$ cat config.mk
export PLATFORM = asap7
export DESIGN_NAME = obj_state_bank
export DESIGN_NICKNAME = d
export VERILOG_FILES = /design/src/rtl/obj_state_bank.sv
export SDC_FILE = /design/constraint.sdc
export NUM_CORES = 1
export LEC_CHECK = 0
export BUFFER_PORTS_ARGS = -buffer_cell BUFx3_ASAP7_75t_R
export CAP_MARGIN = 20
export CORE_MARGIN = 1.2
export CORE_UTILIZATION = 41
export CORNER = TC
export DETAILED_ROUTE_END_ITERATION = 6
export PLACE_DENSITY = 0.72
export SLEW_MARGIN = 20
export SYNTH_ARGS = -nofsm -noshare
export SYNTH_HDL_FRONTEND = slang
export SYNTH_SLANG_ARGS = --single-unit
$ cat constraint.sdc
# times in ps, capacitances in fF
create_clock -name clk -period 523 [get_ports clk]
set_clock_uncertainty 10 [all_clocks]
set_input_delay 78.45 -clock clk [delete_from_list [all_inputs] [get_ports clk]]
set_output_delay 78.45 -clock clk [all_outputs]
set_load 3 [all_outputs]
$ cat src/rtl/obj_state_bank.sv
// obj_state_bank: x/y/alive bank for NUM_OBJ game objects plus a flag word, a bomb fuse and registered CPU reads.
// Optional macro OBJ_STATE_SHADOW_EN: display ports come from a shadow copy refreshed on frame_sync.
module obj_state_bank #(
    parameter int                NUM_OBJ     = 4,
    parameter int                COORD_W     = 5,
    parameter int                FLAG_W      = 10,
    parameter logic [FLAG_W-1:0] FLAG_INIT   = 10'h030,
    parameter int                BOMB_IDX    = 2,
    parameter int                FUSE_CYCLES = 50000000,
    parameter int                ADDR_W      = $clog2(NUM_OBJ+1)+2
) (
    input  logic                       clk,
    input  logic                       rst,
    input  logic                       wr_en_i,
    input  logic                       rd_en_i,
    input  logic [ADDR_W-1:0]          addr_i,
    input  logic [31:0]                wdata_i,
    output logic [31:0]                rdata_o,
    output logic                       rd_valid_o,
    input  logic                       frame_sync_i,
    output logic [NUM_OBJ*COORD_W-1:0] disp_x_o,
    output logic [NUM_OBJ*COORD_W-1:0] disp_y_o,
    output logic [NUM_OBJ-1:0]         disp_alive_o,
    output logic [FLAG_W-1:0]          disp_flags_o,
    output logic                       boom_o,
    output logic                       fuse_busy_o
);
    // Fuse FSM
    // state | meaning
    // IDLE  | no bomb armed, count held at 0
    // ARMED | counting down; expiry in the cycle the count is 0
    typedef enum logic {IDLE = 1'b0, ARMED = 1'b1} fuse_state_e;

    localparam int IDX_W       = ADDR_W - 2;
    localparam int OIX_W       = (NUM_OBJ > 1) ? $clog2(NUM_OBJ) : 1;
    localparam int CNT_W       = $clog2(FUSE_CYCLES);
    localparam int BOMB_EN_BIT = 9;
    localparam logic [CNT_W-1:0] CNT_LOAD = CNT_W'(FUSE_CYCLES - 1);

    logic [NUM_OBJ-1:0][COORD_W-1:0] x_q, x_d, y_q, y_d;
    logic [NUM_OBJ-1:0]              alive_q, alive_d;
    logic [FLAG_W-1:0]               flags_q, flags_d;
    fuse_state_e                     state_q, state_d;
    logic [CNT_W-1:0]                cnt_q, cnt_d;
    logic [31:0]                     rdata_q, rd_word;
    logic                            rd_valid_q;

    logic [IDX_W-1:0] idx;
    logic [OIX_W-1:0] oidx;
    logic [1:0]       fld;
    logic             is_obj, is_glb, bomb_wr, soft_rst, expire;

    assign idx      = addr_i[ADDR_W-1:2];
    assign fld      = addr_i[1:0];
    assign oidx     = idx[OIX_W-1:0];
    assign is_obj   = idx < IDX_W'(NUM_OBJ);
    assign is_glb   = idx == IDX_W'(NUM_OBJ);
    assign bomb_wr  = wr_en_i && (idx == IDX_W'(BOMB_IDX)) && (fld == 2'd2);
    assign soft_rst = wr_en_i && is_glb && (fld == 2'd3);
    // A CPU write to the bomb alive bit (or a soft reset) overrides an expiry in the same cycle.
    assign expire   = (state_q == ARMED) && (cnt_q == '0) && !bomb_wr && !soft_rst;

    always_comb begin
        x_d     = x_q;
        y_d     = y_q;
        alive_d = alive_q;
        flags_d = flags_q;
        if (wr_en_i && is_obj) begin
            case (fld)
                2'd0:    x_d[oidx] = wdata_i[COORD_W-1:0];
                2'd1:    y_d[oidx] = wdata_i[COORD_W-1:0];
                2'd2:    alive_d[oidx] = wdata_i[0];
                default: begin
                    x_d[oidx] = x_q[0];
                    y_d[oidx] = y_q[0];
                end
            endcase
        end else if (wr_en_i && is_glb) begin
            case (fld)
                2'd0:    flags_d = wdata_i[FLAG_W-1:0];
                2'd1:    flags_d[5:4] = wdata_i[1:0];
                default: ;
            endcase
        end
        if (expire) begin
            alive_d[BOMB_IDX]    = 1'b0;
            flags_d[BOMB_EN_BIT] = 1'b0;
        end
        if (soft_rst) begin
            x_d     = '0;
            y_d     = '0;
            alive_d = '0;
            flags_d = FLAG_INIT;
        end
    end

    always_comb begin
        rd_word = '0;
        if (is_obj) begin
            case (fld)
                2'd0:    rd_word[COORD_W-1:0] = x_q[oidx];
                2'd1:    rd_word[COORD_W-1:0] = y_q[oidx];
                2'd2:    rd_word[0] = alive_q[oidx];
                default: ;
            endcase
        end else if (is_glb) begin
            case (fld)
                2'd0:    rd_word[FLAG_W-1:0] = flags_q;
                2'd1:    rd_word[1:0] = flags_q[5:4];
                2'd2:    rd_word[CNT_W-1:0] = cnt_q;
                default: ;
            endcase
        end
    end

    always_ff @(posedge clk or posedge rst) begin
        if (rst) begin
            x_q     <= '0;
            y_q     <= '0;
            alive_q <= '0;
            flags_q <= FLAG_INIT;
        end else begin
            x_q     <= x_d;
            y_q     <= y_d;
            alive_q <= alive_d;
            flags_q <= flags_d;
        end
    end

    always_ff @(posedge clk or posedge rst) begin
        if (rst) begin
            rdata_q    <= '0;
            rd_valid_q <= 1'b0;
        end else begin
            rd_valid_q <= rd_en_i;
            if (rd_en_i) rdata_q <= rd_word;
        end
    end

    assign rdata_o    = rdata_q;
    assign rd_valid_o = rd_valid_q;

    always_ff @(posedge clk or posedge rst) begin
        if (rst) begin
            state_q <= IDLE;
            cnt_q   <= '0;
        end else begin
            state_q <= state_d;
            cnt_q   <= cnt_d;
        end
    end

    always_comb begin
        state_d = state_q;
        cnt_d   = cnt_q;
        case (state_q)
            IDLE: begin
                if (bomb_wr && wdata_i[0]) begin
                    state_d = ARMED;
                    cnt_d   = CNT_LOAD;
                end
            end
            default: begin
                if (bomb_wr) begin
                    state_d = wdata_i[0] ? ARMED : IDLE;
                    cnt_d   = wdata_i[0] ? CNT_LOAD : '0;
                end else if (cnt_q == '0) begin
                    state_d = IDLE;
                end else begin
                    cnt_d = cnt_q - 1'b1;
                end
            end
        endcase
        if (soft_rst) begin
            state_d = IDLE;
            cnt_d   = '0;
        end
    end

    always_comb begin
        fuse_busy_o = (state_q == ARMED);
        boom_o      = expire;
    end

    logic unused_bits;
`ifdef OBJ_STATE_SHADOW_EN
    logic [NUM_OBJ-1:0][COORD_W-1:0] sx_q, sy_q;
    logic [NUM_OBJ-1:0]              salive_q;
    logic [FLAG_W-1:0]               sflags_q;

    // Copy next-state so writes and expiries in the sync cycle are captured.
    always_ff @(posedge clk or posedge rst) begin
        if (rst) begin
            sx_q     <= '0;
            sy_q     <= '0;
            salive_q <= '0;
            sflags_q <= FLAG_INIT;
        end else if (frame_sync_i || soft_rst) begin
            sx_q     <= x_d;
            sy_q     <= y_d;
            salive_q <= alive_d;
            sflags_q <= flags_d;
        end
    end

    assign disp_x_o     = sx_q;
    assign disp_y_o     = sy_q;
    assign disp_alive_o = salive_q;
    assign disp_flags_o = sflags_q;
    assign unused_bits  = ^wdata_i[31:FLAG_W];
`else
    assign disp_x_o     = x_q;
    assign disp_y_o     = y_q;
    assign disp_alive_o = alive_q;
    assign disp_flags_o = flags_q;
    assign unused_bits  = ^{frame_sync_i, wdata_i[31:FLAG_W]};
`endif
endmodule

Word level (Yosys, flattened, before mapping). Index checks and enable logic that the tools add are counted.

Flip-flop bits (word level): 108. Bits in latches: 0. RAM bits: 0. Memory bits (read-only): 0. Bits of input ports: 42. Output and inout bits: 89. Word-level logic and storage cells: 117. Memories kept: 0.

Add/sub/neg operators: 1. Multiply operators: 0. Div/mod/pow operators: 0. Order comparisons: 3. Equal/unequal tests: 10. Shift operators: 0. Muxes and demuxes: 52. Bitwise operators: 0. Reductions and logical operators: 34.

Operators with widths (count): $mux W26 (7); $bwmux W20 (4); $mux W20 (4); $pmux W20 S2 (2); $mux W10 (3); $logic_not A26 Y1 (1); $sub A26 B1 Y26 const B (1); $mux W21 (1); $bmux W5 S2 (2); $mux W4 (5); $mux W5 (4); $reduce_bool A3 Y1 (6); $mux W16 (1); $pmux W8 S2 (1); $demux W5 S2 (1); $logic_and A1 B1 Y1 (10); $mux W1 (10); $reduce_and A2 Y1 (5); $reduce_and A3 Y1 (3); $pmux W4 S2 (1); $reduce_bool A2 Y1 (4); $pmux W2 S3 (1); $bwmux W4 (1); $eq A2 B2 Y1 const B (2); 17 further kinds (20).

Logic depth before layout (Yosys ltp). Gate-level depths: netlist of the first run.

Depth after elaboration: 9. Gate-level depth with buffers: 10. Depth with buffers taken out: 7.

Worst setup path after synthesis of the first run. OpenSTA, ideal clock, no wires.

Kind: input port to flip-flop. Start: in addr_i[3]. End: reg cnt_q[22]. Library setup time: 28.6 ps. Arrival: 289.9 ps. Data required time: 484.4 ps. Path slack: 194.6 ps. Stages: 10. Path buffers: 3. Cells stage by stage: BUFx6f > NOR2x2 > AND4x1 > BUFx6f > AO211x2 > OR2x6 > INVx4 > OR2x2 > BUFx6f > OAI22x1.

Word-level cells in the longest chain between the ends: 6. Elaborated cells between the ends (all ways): 13. Those cells by class: eq/ne: 3; mux: 3; reduce/logical: 7.

Ends and longest elaborated chain: start: declaration (line 16) `input logic [ADDR_W-1:0] addr_i,`; $eq A3 B2 Y1 (line 58) `assign bomb_wr = wr_en_i && (idx == IDX_W'(BOMB_IDX)) && (fld == 2'd2);`; $logic_and A1 B1 Y1 (2 in series) (line 58); $mux W26 or $logic_and A1 B1 Y1 (tied branches) (line 164, 158); $mux W26 or $reduce_bool A3 Y1 (tied branches); $mux W26 or $reduce_and A2 Y1 (tied branches); end signal: assignment (line 149) `cnt_q <= cnt_d;`; end: declaration (line 44) `logic [CNT_W-1:0] cnt_q, cnt_d;`.

Several ways; a longest one is shown, not always the timed one. A chain may end at the register's enable or synchronous reset.

Final worst setup path of the first run.
Start: reg cnt_q[0]. End: out boom_o.

Word-level cells in the longest chain between the ends: 4.

Ends and longest elaborated chain: $logic_not A26 Y1 (line 61) `assign expire = (state_q == ARMED) && (cnt_q == '0) && !bomb_wr && !soft_rst;`; $logic_and A1 B1 Y1 (3 in series) (line 61); end: declaration (line 25) `output logic boom_o,`.

No other way between the ends.

==> results.json, run 1 <==
{
  "antenna_left": 0,
  "multiInputGateArea_um2": 42.6,
  "grt_usage_pct": 8.44,
  "critPathCaptureType": "output port",
  "fmax_ghz": 2.22,
  "synth_area_um2": 93.3,
  "place_ws_ps": 96.2,
  "placed_cells": 928,
  "first_global_vias": 6109,
  "dieWidth_um": 17.5,
  "pwr-share-seq_pct": 44.9,
  "n_fill_cell": 1238,
  "tns_ps": 0,
  "fin_cells": 943,
  "critPathBufInv": 2,
  "dr.pass1.iters": 4,
  "areaGrowthSynthToFinish_pct": 15.5,
  "seq_area_frac_synth_pct": 43.9,
  "drt_iter0_markers": 205,
  "reg2reg_slack_ps": 116,
  "p_leak_nw": 79.3,
  "worst_slack_ps": 72.5,
  "num_rows": 55,
  "final_area_um2": 108,
  "startpoint": "cnt_q[0]",
  "core_um2": 223,
  "cp_top_family": "simple AND/OR/NAND/NOR gates",
  "root_buffer": "BUFx4",
  "path_cells": "AND3x1 -> AND4x1 -> NAND3x1 -> OR2x6 -> INVx4 -> BUFx3",
  "cts.sinks": 108,
  "hold_buffers": 0,
  "worstPathArrival_ps": 362,
  "ir_drop_uv": 1550,
  "via_per_inst": 7.36,
  "final_util_pct": 48.4,
  "route.m3.wl_mm": 1.02,
  "fin_crit_sh_pct": 86.1,
  "cap_violations": 0,
  "critPathMaxFanout": 10,
  "drt_wl_total_mm": 2.13,
  "layout.nets": 871,
  "dr_wl_m4_um": 254,
  "hold_depth": 2,
  "io_buffers": 101,
  "critPathMaxStageDelay_ps": 84,
  "reg2reg_to": "cnt_q[1]",
  "diodes": 0,
  "hold_end": "disp_x_o[3]",
  "fp.dieH_um": 17.5,
  "gp_congestion": 0.559,
  "cp.required_ps": 435,
  "min-delay-start": "wdata_i[3]",
  "intPower_uw": 363,
  "p_per_area_nw_per_um2": 5680,
  "syn_avg_cell_area_um2": 0.143,
  "place_area_um2": 106,
  "hp-class": "in2reg",
  "fin_crit_ps": 450,
  "p_switching_uw": 248,
  "path_depth": 6,
  "post-dp-hpwl_mm": 1.55,
  "max_slew_margin_pct": 28.9,
  "dieArea_um2": 306,
  "yosys.cell_types.count": 39,
  "hold_viol": 0,
  "rsz0062_at_grt": "no",
  "cp-start-kind": "flip-flop",
  "pwr-share-comb_pct": 34.6,
  "globalRoute.totalOverflow": 0,
  "critPathKind": "reg2out",
  "cts_tree": "built",
  "cts_resized": 0,
  "p_clk_share_pct": 20.5,
  "cts.clk_slew.worst_paths_ps": 33,
  "synthCells": 654,
  "reg2regPathDepth": 7,
  "vias": 6940,
  "crit_path_top_delay_cell": "DFFASRHQNx1",
  "p_sw_share_pct": 40.6,
  "grt_pass1_wl_mm": 3.28,
  "seq_area_um2": 40.9,
  "drv_slew": 0,
  "drc": 0,
  "status": "finished clean",
  "ioPinCount": 131,
  "ys_warn_count": 1,
  "setup-violations-final": 0,
  "grt_max_degree": 67,
  "numCtsBuffers": 9,
  "wire_per_inst_um": 2.26,
  "max_slew.worst_pin.slew_ps": 228,
  "ys_ff_latch": 108,
  "worstSkewPairLatency_ps": 70,
  "wl_m2_um": 784,
  "drive_gt1_share_pct": 28.2,
  "worstReg2RegStart": "cnt_q[0]",
  "start_util_pct": 41.9,
  "htree_levels": 3,
  "post-cts-setup-buffer-count": 0,
  "clk_path_buf_depth": 2
}
through the flow:
stage | power (mW) | hold slack, ps
after floorplan | 0.438 | 44.0
after global placement | 0.491 | 45.9
after detailed placement | 0.493 | 46.3
after CTS | 0.615 | 15.5
after global routing | 0.634 | 14.4
final | 0.612 | 17.0
cell usage in the layout, fill, tap and decap left out, drive strengths merged:
cell type	n
XNOR2	1
BUF	118
AND5	3
TIELO	6
INV	105
AO221	4
OAI21	4
OAI22	69
AOI22	3
OR5	1
OR3	11
AO211	2
CKINVDC	2
OA222	2
TIEHI	108
OR2	7
AND4	22
AND2	25
OA21	34
AO21	63
NOR2	18
AO32	10
DFFASRHQN	108
OA211	22
AND3	25
NAND2	35
AOI21	23
NAND3	2
worst max path at each step:
stage	end	slack (ps)
after floorplan	disp_flags_o[4]	21
after global placement	cnt_q[1]	99
after detailed placement	cnt_q[5]	96
after CTS	boom_o	71
after global routing	boom_o	59
final	boom_o	73
registers in the layout, indices dropped and copies added (netlist names):
name,flops
cnt_q,26
disp_alive_o,4
disp_flags_o,10
disp_x_o,20
disp_y_o,20
fuse_busy_o,1
rd_valid_o,1
rdata_o,26
power by group through the flow:
stage               Clock, mW  Sequential [mW]  Combinational, mW
floorplan                   0            0.271              0.167
global placement            0            0.281              0.211
detailed placement          0            0.281              0.212
CTS                     0.128            0.274              0.213
global route            0.135            0.277              0.222
finish                  0.126            0.275              0.212
cells by family (layout without fill, tap and decap cells):
kind of cell / Yosys count / after routing / share of synthesized area, %
AO/OA/AOI/OAI: 236 / 236 / 29.8
flip-flops: 108 / 108 / 43.9
XOR/XNOR: 1 / 1 / 0.172
buffers and inverters: 158 / 225 / 10.3
AND/OR/NAND/NOR: 149 / 149 / 15.7
other: 2 / 114 / 0.0938
layer usage:
layer,vias up,share of wire (%),GRT usage (%)
M1,2500,-,-
M2,3863,37,20.6
M3,504,48,16.0
M4,73,12,2.55
M5,0,3.1,2.29
M6,0,0,0
M7,-,0,0
synthesized netlist by cell type, drive strengths merged:
cell       count  area, um^2
DFFASRHQN    108        40.9
INV          101        4.49
OAI22         69        10.1
AO21          63        5.60
BUF           57        5.15
NAND2         35        3.06
OA21          34        3.47
AND2          25        2.25
AND3          25        2.42
AOI21         23        2.68
AND4          22        2.29
OA211         22        2.57
NOR2          18        1.63
OR3           11       0.962
AO32          10        1.17
OR2            7       0.700
AO221          4       0.583
OAI21          4       0.467
AND5           3       0.875
AOI22          3       0.437
AO211          2       0.467
NAND3          2       0.321
OA222          2       0.350
OR5            1       0.117
TIEHI          1      0.0437
TIELO          1      0.0437
XNOR2          1       0.160
cell type report:
| class | count | share of cell area [%] |
|---|---|---|
| timing repair buffer | 109 | 8.90 |
| clock inverter | 6 | 0.920 |
| tie | 114 | 4.63 |
| sequential | 108 | 38.0 |
| multi-input combinational | 386 | 39.6 |
| inverter | 101 | 4.19 |
| tap | 110 | 2.98 |
| clock buffer | 9 | 0.852 |
(Power assumes the default switching activity.)
==> run 2, diff against run 1 <==
--- a/config.mk
+++ b/config.mk
@@ -11,6 +11,7 @@
 export CORE_UTILIZATION = 41
 export CORNER = TC
 export DETAILED_ROUTE_END_ITERATION = 6
+export HOLD_SLACK_MARGIN = 3.0
 export PLACE_DENSITY = 0.72
 export SLEW_MARGIN = 20
 export SYNTH_ARGS = -nofsm -noshare
==> constraint.sdc (replaced) <==
# times in ps, capacitances in fF
create_clock -name clk -period 560 [get_ports clk]
set_clock_uncertainty 10 [all_clocks]
set_input_delay 84 -clock clk [delete_from_list [all_inputs] [get_ports clk]]
set_output_delay 84 -clock clk [all_outputs]
set_load 3 [all_outputs]
==> results.json, run 2 (synthesis results as in run 1) <==
{
  "ioPinCount": 131,
  "areaGrowthSynthToFinish_pct": 16.2,
  "hold_end": "disp_x_o[3]",
  "hold_depth": 2,
  "htree_levels": 3,
  "reg2regPathDepth": 7,
  "reg2reg_slack_ps": 156,
  "drive_gt1_share_pct": 28.2,
  "drv_slew": 0,
  "rsz0062_at_grt": "no",
  "grt_max_degree": 69,
  "drt_iter0_markers": 190,
  "final_util_pct": 48.6,
  "clk_path_buf_depth": 2,
  "dieWidth_um": 17.5,
  "cts_tree": "built",
  "max_slew.worst_pin.slew_ps": 227,
  "reg2reg_to": "cnt_q[1]",
  "fin_cells": 943,
  "critPathCaptureType": "output port",
  "ir_drop_uv": 1600,
  "io_buffers": 101,
  "vias": 6986,
  "critPathMaxFanout": 10,
  "grt_pass1_wl_mm": 3.31,
  "post-dp-hpwl_mm": 1.54,
  "first_global_vias": 6165,
  "critPathKind": "reg2out",
  "max_slew_margin_pct": 29.0,
  "gp_congestion": 0.569,
  "status": "finished clean",
  "p_per_area_nw_per_um2": 5420,
  "hold_buffers": 0,
  "antenna_left": 0,
  "drt_wl_total_mm": 2.12,
  "hold_viol": 0,
  "diodes": 0,
  "num_rows": 55,
  "startpoint": "cnt_q[0]",
  "wire_per_inst_um": 2.24,
  "dr.pass1.iters": 4,
  "setup-violations-final": 0,
  "worstPathArrival_ps": 363,
  "dieArea_um2": 306,
  "min-delay-start": "wdata_i[3]",
  "place_area_um2": 106,
  "globalRoute.totalOverflow": 0,
  "worstSkewPairLatency_ps": 72,
  "cts.clk_slew.worst_paths_ps": 35,
  "cp.required_ps": 466,
  "start_util_pct": 41.9,
  "fmax_ghz": 2.19,
  "tns_ps": 0,
  "p_leak_nw": 79.7,
  "fin_crit_ps": 457,
  "drc": 0,
  "post-cts-setup-buffer-count": 0,
  "core_um2": 223,
  "cts.sinks": 108,
  "cts_resized": 0,
  "hp-class": "in2reg",
  "fin_crit_sh_pct": 81.6,
  "cap_violations": 0,
  "final_area_um2": 108,
  "placed_cells": 927,
  "grt_usage_pct": 8.48,
  "worstReg2RegStart": "cnt_q[0]",
  "final_cell_mix": "DFFASRHQNx1, TIEHIx1, BUFx3",
  "numCtsBuffers": 9,
  "fp.dieH_um": 17.5,
  "cp-start-kind": "flip-flop",
  "layout.nets": 870,
  "root_buffer": "BUFx4",
  "via_per_inst": 7.41
}
==> run 2: layout make-up <==
class / count / area, um^2
tie cells: 114 / 4.99
inverters: 101 / 4.52
clock buffers: 10 / 1.12
repair buffers: 108 / 9.51
clock inverters: 6 / 1.53
well taps: 110 / 3.21
fillers: 1197 / 114
multi-input cells: 386 / 42.6
flip-flops and latches: 108 / 40.9
==> run 2: worst max path at each step <==
stage / depth (start not counted) / endpoint
final: 6 / boom_o
after global routing: 6 / boom_o
after CTS: 6 / boom_o
after detailed placement: 8 / cnt_q[4]
after global placement: 8 / cnt_q[4]
after floorplan: 1 / disp_flags_o[4]
==> run 2: power breakdown <==
part | switching [mW] | internal, mW | leakage [nW] | total (mW)
Clock | 0.0881 | 0.0454 | 2.33 | 0.134
Sequential | 0.0397 | 0.217 | 18.0 | 0.256
Combinational | 0.111 | 0.0870 | 59.4 | 0.198
Total | 0.239 | 0.349 | 79.7 | 0.588
==> run 2: stage by stage <==
step	total power, mW	setup slack [ps]	hold WS [ps]
after floorplan	0.409	52.7	44.0
after global placement	0.459	117	45.9
after detailed placement	0.460	115	46.3
after CTS	0.590	103	19.6
after global routing	0.608	90.4	16.1
final	0.588	103	20.0
==> run 2: critical path: stages, from the launching register on <==
cell         delay, ps
DFFASRHQNx1         83
AND3x1              64
AND4x1              50
NAND3x1             25
OR2x6               38
INVx4                9
BUFx3               20
==> run 2: routing by layer <==
metal / up-vias / GRT usage, % / wire length, um
M7: - / 0 / 0
M6: 0 / 0 / 0
M5: 0 / 2.16 / 64
M4: 70 / 2.14 / 253
M3: 533 / 16.3 / 1020
M2: 3884 / 21.0 / 777
M1: 2499 / - / -
